**config.mk**
```make
export PLATFORM = asap7
export DESIGN_NAME = pipe_hazard_ctrl
export DESIGN_NICKNAME = d
export VERILOG_FILES = /design/src/rtl/pipe_hazard_ctrl.sv
export SDC_FILE = /design/constraint.sdc
export NUM_CORES = 1
export LEC_CHECK = 0
export BUFFER_PORTS_ARGS = -buffer_cell BUFx3_ASAP7_75t_R
export CAP_MARGIN = 20
export CORE_MARGIN = 1.5
export CORE_UTILIZATION = 52
export CORNER = WC
export CTS_CLUSTER_SIZE = 20
export DETAILED_ROUTE_END_ITERATION = 10
export PLACE_DENSITY = 0.89
export SYNTH_ARGS = -nofsm -noshare
export SYNTH_HDL_FRONTEND = slang
export SYNTH_SLANG_ARGS = --single-unit
export TNS_END_PERCENT = 1
```
**constraint.sdc**
```tcl
# times in ps, capacitances in fF
create_clock -name clk -period 1330 [get_ports clk]
set_clock_uncertainty 10 [all_clocks]
set_input_delay 199.5 -clock clk [delete_from_list [all_inputs] [get_ports clk]]
set_output_delay 199.5 -clock clk [all_outputs]
set_load 5 [all_outputs]
```
**src/rtl/pipe_hazard_ctrl.sv**
```systemverilog
// Pipeline stall/flush controller: per-side cache-miss FSMs, deferred jump flush,
// optional IF/ID bubble on instruction misses and a saturating stall-cycle counter.
module pipe_hazard_ctrl #(
    parameter int unsigned NSTAGES         = 5,
    parameter int unsigned DMEM_STAGE      = 2,
    parameter int unsigned FLUSH_DEPTH     = 2,
    parameter bit          BUBBLE_ON_IMISS = 1'b1,
    parameter int unsigned CNT_W           = 16
) (
    input  logic               clk,
    input  logic               rst_n,
    input  logic               imiss,
    input  logic               ifill,
    input  logic               dmiss,
    input  logic               dfill,
    input  logic               jump,
    input  logic               clr_cnt,
    output logic               pc_we,
    output logic [NSTAGES-1:0] stage_we,
    output logic [NSTAGES-1:0] stage_flush,
    output logic               busy,
    output logic [CNT_W-1:0]   stall_cnt
);

    typedef enum logic [1:0] {I_RUN, I_MISS, I_FILL} i_state_t;
    typedef enum logic [1:0] {D_RUN, D_MISS, D_FILL} d_state_t;

    localparam logic [CNT_W-1:0] CNT_MAX = {CNT_W{1'b1}};

    i_state_t i_state, i_next;
    d_state_t d_state, d_next;
    logic     jump_pend, jump_pend_next;
    logic     i_hold, d_hold, jump_req;

    // State register
    always_ff @(posedge clk or negedge rst_n) begin
        if (!rst_n) begin
            i_state   <= I_RUN;
            d_state   <= D_RUN;
            jump_pend <= 1'b0;
        end else begin
            i_state   <= i_next;
            d_state   <= d_next;
            jump_pend <= jump_pend_next;
        end
    end

    // Next-state and combinational stall/flush decode
    always_comb begin
        i_next         = i_state;
        d_next         = d_state;
        jump_pend_next = jump_pend;
        pc_we          = 1'b1;
        stage_we       = '1;
        stage_flush    = '0;
        i_hold         = 1'b0;
        d_hold         = 1'b0;
        jump_req       = jump | jump_pend;

        // FILL ignores a miss: the cache may still report the stale one for a cycle
        case (i_state)
            I_RUN:   if (imiss) i_next = I_MISS;
            I_MISS:  if (ifill) i_next = I_FILL;
            I_FILL:  i_next = I_RUN;
            default: i_next = I_RUN;
        endcase

        case (d_state)
            D_RUN:   if (dmiss) d_next = D_MISS;
            D_MISS:  if (dfill) d_next = D_FILL;
            D_FILL:  d_next = D_RUN;
            default: d_next = D_RUN;
        endcase

        i_hold = ((i_state == I_RUN) && imiss) || (i_state == I_MISS);
        d_hold = ((d_state == D_RUN) && dmiss) || (d_state == D_MISS);

        if (d_hold) begin
            pc_we = 1'b0;
            for (int unsigned i = 0; i < NSTAGES; i++) begin
                if (i <= DMEM_STAGE) stage_we[i] = 1'b0;
            end
        end else if (i_hold) begin
            pc_we = 1'b0;
            if (BUBBLE_ON_IMISS) begin
                stage_we[0]    = 1'b1;
                stage_flush[0] = 1'b1;
            end else begin
                stage_we[0] = 1'b0;
            end
        end else if (jump_req) begin
            for (int unsigned i = 0; i < NSTAGES; i++) begin
                if (i < FLUSH_DEPTH) stage_flush[i] = 1'b1;
            end
        end

        // A jump blocked by a hold waits; it is consumed the cycle it flushes
        jump_pend_next = (d_hold || i_hold) ? jump_req : 1'b0;
    end

    assign busy = (i_state != I_RUN) || (d_state != D_RUN);

    // Saturating count of cycles with the PC frozen
    always_ff @(posedge clk or negedge rst_n) begin
        if (!rst_n) begin
            stall_cnt <= '0;
        end else if (clr_cnt) begin
            stall_cnt <= '0;
        end else if (!pc_we && (stall_cnt != CNT_MAX)) begin
            stall_cnt <= stall_cnt + CNT_W'(1);
        end
    end

endmodule

```
==> results of run 1 <==
[flip-flops by register name, summed over array words and instances, names as in the netlist]
register,cells
jump_pend,1
d_state,2
stall_cnt,16
i_state,2
[report_power, final]
part           total (mW)  internal [mW]  switching [mW]
Combinational      0.0196        0.00755          0.0118
Sequential         0.0140         0.0123         0.00164
Clock             0.00689        0.00239         0.00450
[metal layers]
layer	GRT usage, %	vias up
M7	0	-
M6	0	0
M5	2.823	0
M4	2.587	24
M3	11.96	82
M2	11.51	737
M1	-	495
[synth_stat cells]
cell	n
OR3x1	4
AND3x1	8
AND4x1	1
AOI21x1	3
OR5x1	1
OR2x2	1
OR4x2	6
AND2x2	3
BUFx6f	1
XNOR2x2	2
DFFASRHQNx1	21
TIEHIx1	1
AOI211x1	1
NAND2x1	1
BUFx3	3
AO31x2	3
OA21x2	7
OR5x2	1
INVx1	27
NOR2x1	3
OAI21x1	5
BUFx2	11
OR4x1	6
OA211x2	6
AO21x1	5
TIELOx1	1
[kinds of logic after synthesis]
group	Yosys count	share of synthesized area [%]
flip-flops	21	44.64
AND/OR/NAND/NOR	35	19.13
buffers and inverters	42	13.41
other	2	0.4906
AO/OA/AOI/OAI	30	20.52
XOR/XNOR	2	1.799
[metrics by stage]
stage / setup WS (ps) / area [sq um] / cells / power [mW] / utilization, %
2_1_floorplan: 746.7 / 18.88 / 156 / 0.03003 / -
3_3_place_gp: 739.2 / 21.52 / 213 / 0.03356 / 65.08
3_5_place_dp: 733.1 / 21.52 / 213 / 0.03394 / 65.08
4_1_cts: 732.3 / 21.81 / 217 / 0.04064 / 65.96
5_1_grt: 724.6 / 21.81 / 217 / 0.04195 / 65.96
6_report: 733.5 / 21.81 / 217 / 0.04049 / 65.96
[how the worst max path moves through the flow]
stage                          end  slack, ps  depth (start not counted)
floorplan           stage_flush[0]        747                          3
global placement    stage_flush[0]        739                          5
detailed placement  stage_flush[0]        733                          5
CTS                 stage_flush[0]        732                          5
global route        stage_flush[0]        725                          5
finish              stage_flush[0]        733                          5
[cell type report]
cell class                      instances  area, sq um  area share, %
Multi-Input combinational cell         67        7.392          33.89
Tap cell                               42        1.225          5.615
Sequential cell                        21        7.961          36.50
Inverter                               27        1.181          5.414
Timing Repair Buffer                   30        2.624          12.03
Clock buffer                            4       0.2916          1.337
Tie cell                               26        1.137          5.214
==> run summary, run 1 <==
final setup vio count - 0
DIE AREA - 78.41 sq um
root buf cell - BUFx2
CTS Buf Count - 3
top cell type's share of synthesized area - 44.64%
critical path's slowest cell - OA21x2
post-CTS sizing - 0
M4 routed WL - 38 um
hold path startpoint - stall_cnt[15]
Tmin final - 596.5 ps
nets - 184
flops & latches, synth - 21
wire length on M2 - 126 um
critical path type - primary input to output pin
top cells by area, synth - DFFASRHQNx1, INVx1, BUFx2, OA21x2, AND3x1
Tightest Hold Check Type - register to register
maximum clock insertion buffer count - 2
Skew-Pair Late Insertion Delay - 71 ps
DRT Pass-1 Iters - 3
Slew headroom - 40.16%
Worst Tran Pin Value - 191.5 ps
CTS tree - built
Die Y - 8.855 um
max-slew violations - 0
crit-path leading delay family - buffers and inverters
Cells after Synth - 132
largest net degree at the start of global routing - 22
max incr delay on CP - 47 ps
r2r startpoint - stall_cnt[0]
endpoints failing hold - 0
Mapped Area - 17.83 sq um
period utilization - 44.85%
R2R cell count - 5
Top Metal Used - M5
area growth from synthesis to layout - 22.32%
Fillers - 195
Worst Path Arrival - 387 ps
M3 WL - 179 um
PortBufs - 30
Final Hold Slack - 78.32 ps
Post-CTS Hold Fix Bufs - 0
ant diodes - 0
most common cell after layout, fill and taps aside - BUFx3
Reg2Reg Setup Slack - 820 ps
Placer Congestion - 0.5263
final wirelength - 368 um
Critical Path RT - 1121 ps
Endpoint, Worst Hold - stall_cnt[15]
Initial Utilization - 53.92%
Yosys warnings - 1
Vias per Instance - 6.166
All-Layer GR Usage - 5.905%
share of cells above drive strength 1 - 36.00%
# DRC - 0
total gr overflow - 0
most frequent cells in the layout - BUFx3, INVx1, TIEHIx1
Die X - 8.855 um
first-pass GRT wire length - 593 um
CTS sink count - 21
vias - 1338
crit path from - dmiss
vias in the first global route - 1253
Worst Setup Start Kind - primary input
post-synth top area cell - DFFASRHQNx1
clk slew on worst S/H paths - 54 ps
Max Cap Viol - 0
fmax - 1676 MHz
CP Cell Sequence - BUFx3 -> OA21x2 -> INVx1 -> OA21x2 -> BUFx3
DR iter-0 viols - 18
Avg Cell Area, Syn - 0.1351 sq um
worst-path fanout max - 6
outcome - finished clean
Core Area - 33.07 sq um
WL per Instance - 1.696 um
leakage - 239.9 nW
TNS Setup - 0 ps
post-detail-place hpwl - 287.1 um
hold path cells - 1
Netlist cell types - 26
H-Tree Depth - 1
num rows - 21
Top Ports - 36
Setup Fix Bufs, Post-CTS - 0
Setup crit end kind - output pin
power per cell area - 1857 mW/mm^2
Seq/Total Area, Yosys - 44.64%
worst vdd ir - 1120 uV
unrepaired setup endpoints after global routing - no
reg-to-reg endpoint - stall_cnt[9]
Antenna Violating Nets Remaining - 0
Buf+Inv Stages, Crit Path - 3
(Power assumes the default switching activity.)
==> run 2: changes to the inputs <==
- CORE_UTILIZATION: 52 -> 48
- PLACE_DENSITY: 0.89 -> 0.87
- clock period: 1330 -> 525 ps (I/O delays scaled with it)
==> run 2 against run 1 <==
  * Non-clock buffer count up 7
  * Global-route usage is 0.41 points lower
  * Power rose to 2.5 times the previous value
==> run summary, run 2 (synthesis gave the netlist of run 1 again) <==
clk slew on worst S/H paths - 55 ps (about the same)
R2R cell count - 5 (unchanged)
endpoints failing hold - 0 (unchanged)
# DRC - 0 (unchanged)
Setup Fix Bufs, Post-CTS - 0 (unchanged)
worst vdd ir - 1432 uV (+28%)
PortBufs - 30 (unchanged)
GR Layer Usage M4 - 2.467% (-0.12 points)
Reg2Reg Setup Slack - 25 ps (-796 ps)
M3 WL - 176 um (-1.7%)
Worst Tran Pin Value - 186.8 ps (-4.700 ps)
Tot Pwr - 0.1022 mW (+150%)
nets - 191 (+3.8%)
hold path startpoint - ifill
outcome - finished clean
hold path cells - 2 (+1)
DIE AREA - 82.70 sq um (+5.5%)
M4 routed WL - 33 um (-13%)
maximum clock insertion buffer count - 2 (unchanged)
fmax - 2000 MHz
Worst Setup Start Kind - register
post-CTS sizing - 0 (unchanged)
WL per Instance - 1.580 um (-6.9%)
unrepaired setup endpoints after global routing - no
All-Layer GR Usage - 5.490% (-0.41 points)
GRT Max-Usage Layer - M3
Tightest Hold Check Type - primary input to register
H-Tree Depth - 1 (unchanged)
Setup crit end kind - register
CTS Buf Count - 3 (unchanged)
vias - 1296 (-3.1%)
Antenna Violating Nets Remaining - 0 (unchanged)
Die X - 9.094 um (+2.7%)
Critical Path RT - 558 ps (-562 ps)
area growth from synthesis to layout - 25.51%
root buf cell - BUFx2
post-detail-place hpwl - 286.2 um (-0.31%)
period utilization - 95.26%
Endpoint, Worst Hold - i_state[1]
num rows - 22 (+4.8%)
reg-to-reg endpoint - stall_cnt[9]
Slew headroom - 41.63% (+1.5 points)
M3 usage - 11.36% (-0.60 points)
Tmin final - 500.1 ps
worst-path fanout max - 17 (+11)
TNS Setup - 0 ps (unchanged)
DRT Pass-1 Iters - 2 (-1)
CTS sink count - 21 (unchanged)
final wirelength - 357 um (-3.0%)
Vias per Instance - 5.735 (-7.0%)
wire length on M2 - 133 um (+5.6%)
Max Cap Viol - 0 (unchanged)
M2 usage - 11.34% (-0.16 points)
ant diodes - 0 (unchanged)
Worst Path Arrival - 533 ps (+146 ps)
Top reg by flops - stall_cnt
Final Hold Slack - 12.94 ps (-65.38 ps)
critical path type - register to register
Core Area - 35.93 sq um (+8.6%)
DR iter-0 viols - 21 (+3)
Placer Congestion - 0.5090 (-3.3%)
Initial Utilization - 49.63% (-4.3 points)
final setup vio count - 0 (unchanged)
largest registers - stall_cnt: 16 flops, d_state: 2 flops, i_state: 2 flops
share of cells above drive strength 1 - 38.46% (+2.5 points)
total gr overflow - 0 (unchanged)
Die Y - 9.094 um (+2.7%)
first-pass GRT wire length - 577 um (-2.7%)
power per cell area - 4566 mW/mm^2 (+150%)
max FFs per register - 16 (unchanged)
max-slew violations - 0 (unchanged)
most frequent cells in the layout - BUFx3, INVx1, TIEHIx1
vias in the first global route - 1286 (+2.6%)
r2r startpoint - stall_cnt[0]
Post-CTS Hold Fix Bufs - 2 (+2)
Skew-Pair Late Insertion Delay - 69 ps (-3 ps)
Top Ports - 36 (unchanged)
CTS tree - built
most common cell after layout, fill and taps aside - BUFx3
leakage - 248.7 nW (+3.7%)
largest net degree at the start of global routing - 22 (unchanged)
==> run 2: report_power, final <==
group	total, mW	switching (mW)	internal, mW
Clock	0.0171	0.0110	0.00605
Sequential	0.0352	0.00391	0.0313
Combinational	0.0499	0.0302	0.0196
==> run 2: critical path: stages (launching register included) <==
cell	delay, ps
DFFASRHQNx1	124
OR4x2	96
OR4x1	73
OAI21x1	58
OR5x2	77
AND3x1	37
==> run 2: routing by layer <==
layer | vias up | share of wire [%]
M7 | - | 0
M6 | 0 | 0
M5 | 0 | 3.9
M4 | 20 | 9.2
M3 | 84 | 49
M2 | 683 | 37
M1 | 509 | -
==> run 2: final cells by class <==
| type | instances | area (sq um) |
|---|---|---|
| clock buffers | 4 | 0.2916 |
| fillers | 204 | 13.54 |
| inverters | 27 | 1.181 |
| multi-input cells | 67 | 7.392 |
| flip-flops and latches | 21 | 7.961 |
| well taps | 44 | 1.283 |
| tie cells | 26 | 1.137 |
| repair buffers | 37 | 3.135 |
==> run 2: worst max path at each step <==
stage                       from            to  slack (ps)  cells after the start
global placement    stall_cnt[0]  stall_cnt[9]          42                      5
global route        stall_cnt[0]  stall_cnt[9]           9                      5
CTS                 stall_cnt[0]  stall_cnt[9]          28                      5
detailed placement  stall_cnt[0]  stall_cnt[9]          33                      5
finish              stall_cnt[0]  stall_cnt[9]          25                      5
floorplan           stall_cnt[2]  stall_cnt[5]          54                      6
==> run 2: through the flow <==
step / setup slack [ps] / cells / instance area, sq um / utilization [%]
2_1_floorplan: 54.20 / 156 / 18.88 / -
3_3_place_gp: 42.31 / 219 / 21.87 / 60.88
3_5_place_dp: 33.28 / 219 / 21.87 / 60.88
4_1_cts: 27.77 / 225 / 22.31 / 62.09
5_1_grt: 8.720 / 226 / 22.38 / 62.30
6_report: 24.89 / 226 / 22.38 / 62.30
==> run 3: changes to the inputs <==
- CORE_MARGIN: 1.5 -> 2
==> run 3 against run 2 <==
  * Sequential share of layout area grew 0.093 points
  * Power about the same
  * Utilization increased by 3.4 points
  * Critical endpoint unchanged
  * Largest power group unchanged
  * Highest routed layer unchanged
==> run summary, run 3 (synthesis gave the netlist of run 1 again) <==
M3 usage - 8.772% (-2.6 points)
vias in the first global route - 1274 (-0.93%)
most common cell after layout, fill and taps aside - BUFx3
num rows - 21 (-4.5%)
outcome - finished clean
Placer Congestion - 0.5059 (-0.61%)
leakage - 248.9 nW (about the same)
dpl cell area - 21.81 sq um (-0.27%)
GR Layer Usage M4 - 2.293% (-0.17 points)
final std cells w/o fill - 224 (-0.88%)
post-CTS sizing - 0 (unchanged)
Worst Setup Start Kind - register
CTS tree - built
Final Hold Slack - 14.17 ps (+1.229 ps)
CTS sink count - 21 (unchanged)
max-slew violations - 0 (unchanged)
total gr overflow - 0 (unchanged)
period utilization - 93.82% (-1.4 points)
Skew-Pair Late Insertion Delay - 70 ps (about the same)
wire length on M2 - 131 um (-1.5%)
critical path's slowest cell - DFFASRHQNx1
Slew headroom - 40.72% (-0.91 points)
max incr delay on CP - 117 ps (-7 ps)
DR iter-0 viols - 46 (+120%)
worst vdd ir - 1273 uV (-11%)
most frequent cells in the layout - BUFx3, INVx1, TIEHIx1
Core Area - 33.99 sq um (-5.4%)
Die Y - 10.09 um (+11%)
critical path type - register to register
CP Cell Sequence - OR4x2 -> OR4x1 -> OAI21x1 -> OR5x2 -> AND3x1
vias - 1397 (+7.8%)
ant diodes - 0 (unchanged)
first-pass GRT wire length - 608 um (+5.4%)
area growth from synthesis to layout - 25.19%
max FFs per register - 16 (unchanged)
Antenna Violating Nets Remaining - 0 (unchanged)
unrepaired setup endpoints after global routing - no
largest net degree at the start of global routing - 22 (unchanged)
Final Core Density - 65.68% (+3.4 points)
nets - 191 (unchanged)
final setup vio count - 0 (unchanged)
post-detail-place hpwl - 302.2 um (+5.6%)
M4 routed WL - 49 um (+48%)
Combinational Power Share - 48.5% (-0.4 points)
All-Layer GR Usage - 4.632% (-0.86 points)
root buf cell - BUFx2
Top Ports - 36 (unchanged)
clk slew on worst S/H paths - 54 ps (about the same)
Worst Tran Pin Value - 189.7 ps (+2.896 ps)
WL per Instance - 1.719 um (+8.8%)
GRT Max-Usage Layer - M2
maximum clock insertion buffer count - 2 (unchanged)
final wirelength - 385 um (+7.8%)
Sw Pwr - 0.04529 mW (+0.47%)
Critical Path RT - 559 ps (about the same)
Setup crit end kind - register
Initial Utilization - 52.47% (+2.8 points)
H-Tree Depth - 1 (unchanged)
PortBufs - 30 (unchanged)
Tightest Hold Check Type - primary input to register
largest registers - stall_cnt: 16 flops, d_state: 2 flops, i_state: 2 flops
Top reg by flops - stall_cnt
DIE AREA - 101.9 sq um (+23%)
TNS Setup - 0 ps (unchanged)
endpoints failing hold - 0 (unchanged)
power per cell area - 4579 mW/mm^2 (+0.27%)
CTS Buf Count - 3 (unchanged)
switch share - 44.31% (+0.21 points)
placed cell count - 217 (-0.91%)
Vias per Instance - 6.237 (+8.8%)
Placement Setup Slack - 44.22 ps (+10.93 ps)
Tmin final - 492.6 ps (-7.547 ps)
Worst Path Arrival - 527 ps (-7 ps)
DRT Pass-1 Iters - 3 (+1)
Tot Pwr - 0.1022 mW (about the same)
M2 usage - 9.811% (-1.5 points)
Die X - 10.09 um (+11%)
final instance area - 22.32 sq um (-0.26%)
Pint - 0.05667 mW (-0.36%)
share of cells above drive strength 1 - 38.46% (unchanged)
M3 WL - 183 um (+4.0%)
fmax - 2030 MHz (+1.5%)
clock share of power - 16.7% (about the same)
Setup WS post-layout - 32.44 ps (+7.547 ps)
Sequential Power Share - 34.8% (+0.3 points)
worst-path fanout max - 17 (unchanged)
# DRC - 0 (unchanged)
Max Cap Viol - 0 (unchanged)
## run 3: layout make-up
type | count | area (sq um)
multi-input combinational | 67 | 7.392
tie | 26 | 1.137
tap | 42 | 1.225
clock buffer | 4 | 0.2916
sequential | 21 | 7.961
inverter | 27 | 1.181
timing repair buffer | 37 | 3.135
fill | 165 | 11.66
## run 3: worst paths after layout
path                            depth (start not counted)            end          start  slack (ps)
worst min register to register                          1  stall_cnt[15]  stall_cnt[15]          82
worst max-delay path                                    5   stall_cnt[9]   stall_cnt[7]          32
max in group asynchronous                               2   stall_cnt[1]          rst_n         454
worst max register to register                          5   stall_cnt[9]   stall_cnt[7]          32
min in group asynchronous                               2   stall_cnt[6]          rst_n          17
worst min-delay path                                    2     i_state[1]          ifill          14
## run 3: power groups by stage
stage               Combinational (mW)  Clock, mW  Sequential [mW]
floorplan                       0.0402          0           0.0355
global route                    0.0518     0.0186           0.0359
global placement                0.0490          0           0.0360
finish                          0.0496     0.0171           0.0355
detailed placement              0.0494          0           0.0362
CTS                             0.0499     0.0172           0.0355
## run 3: repair_timing
action / in CTS / in global routing
endpoints found under the hold margin: 22 / 2
setup buffers: 0 / 0
hold buffers: 2 / 1
## run 3: per-layer routing
metal / up-vias / part of all wire, %
M2: 753 / 34
M1: 509 / -
M5: 0 / 5.2
M7: - / 0
M4: 23 / 13
M6: 0 / 0
M3: 112 / 48
## run 3: worst max-delay path: cells and delay by family, from the launching register on
family	cells	cell delay [ps]
AND/OR/NAND/NOR	4	279
flip-flops	1	117
AO/OA/AOI/OAI	1	58
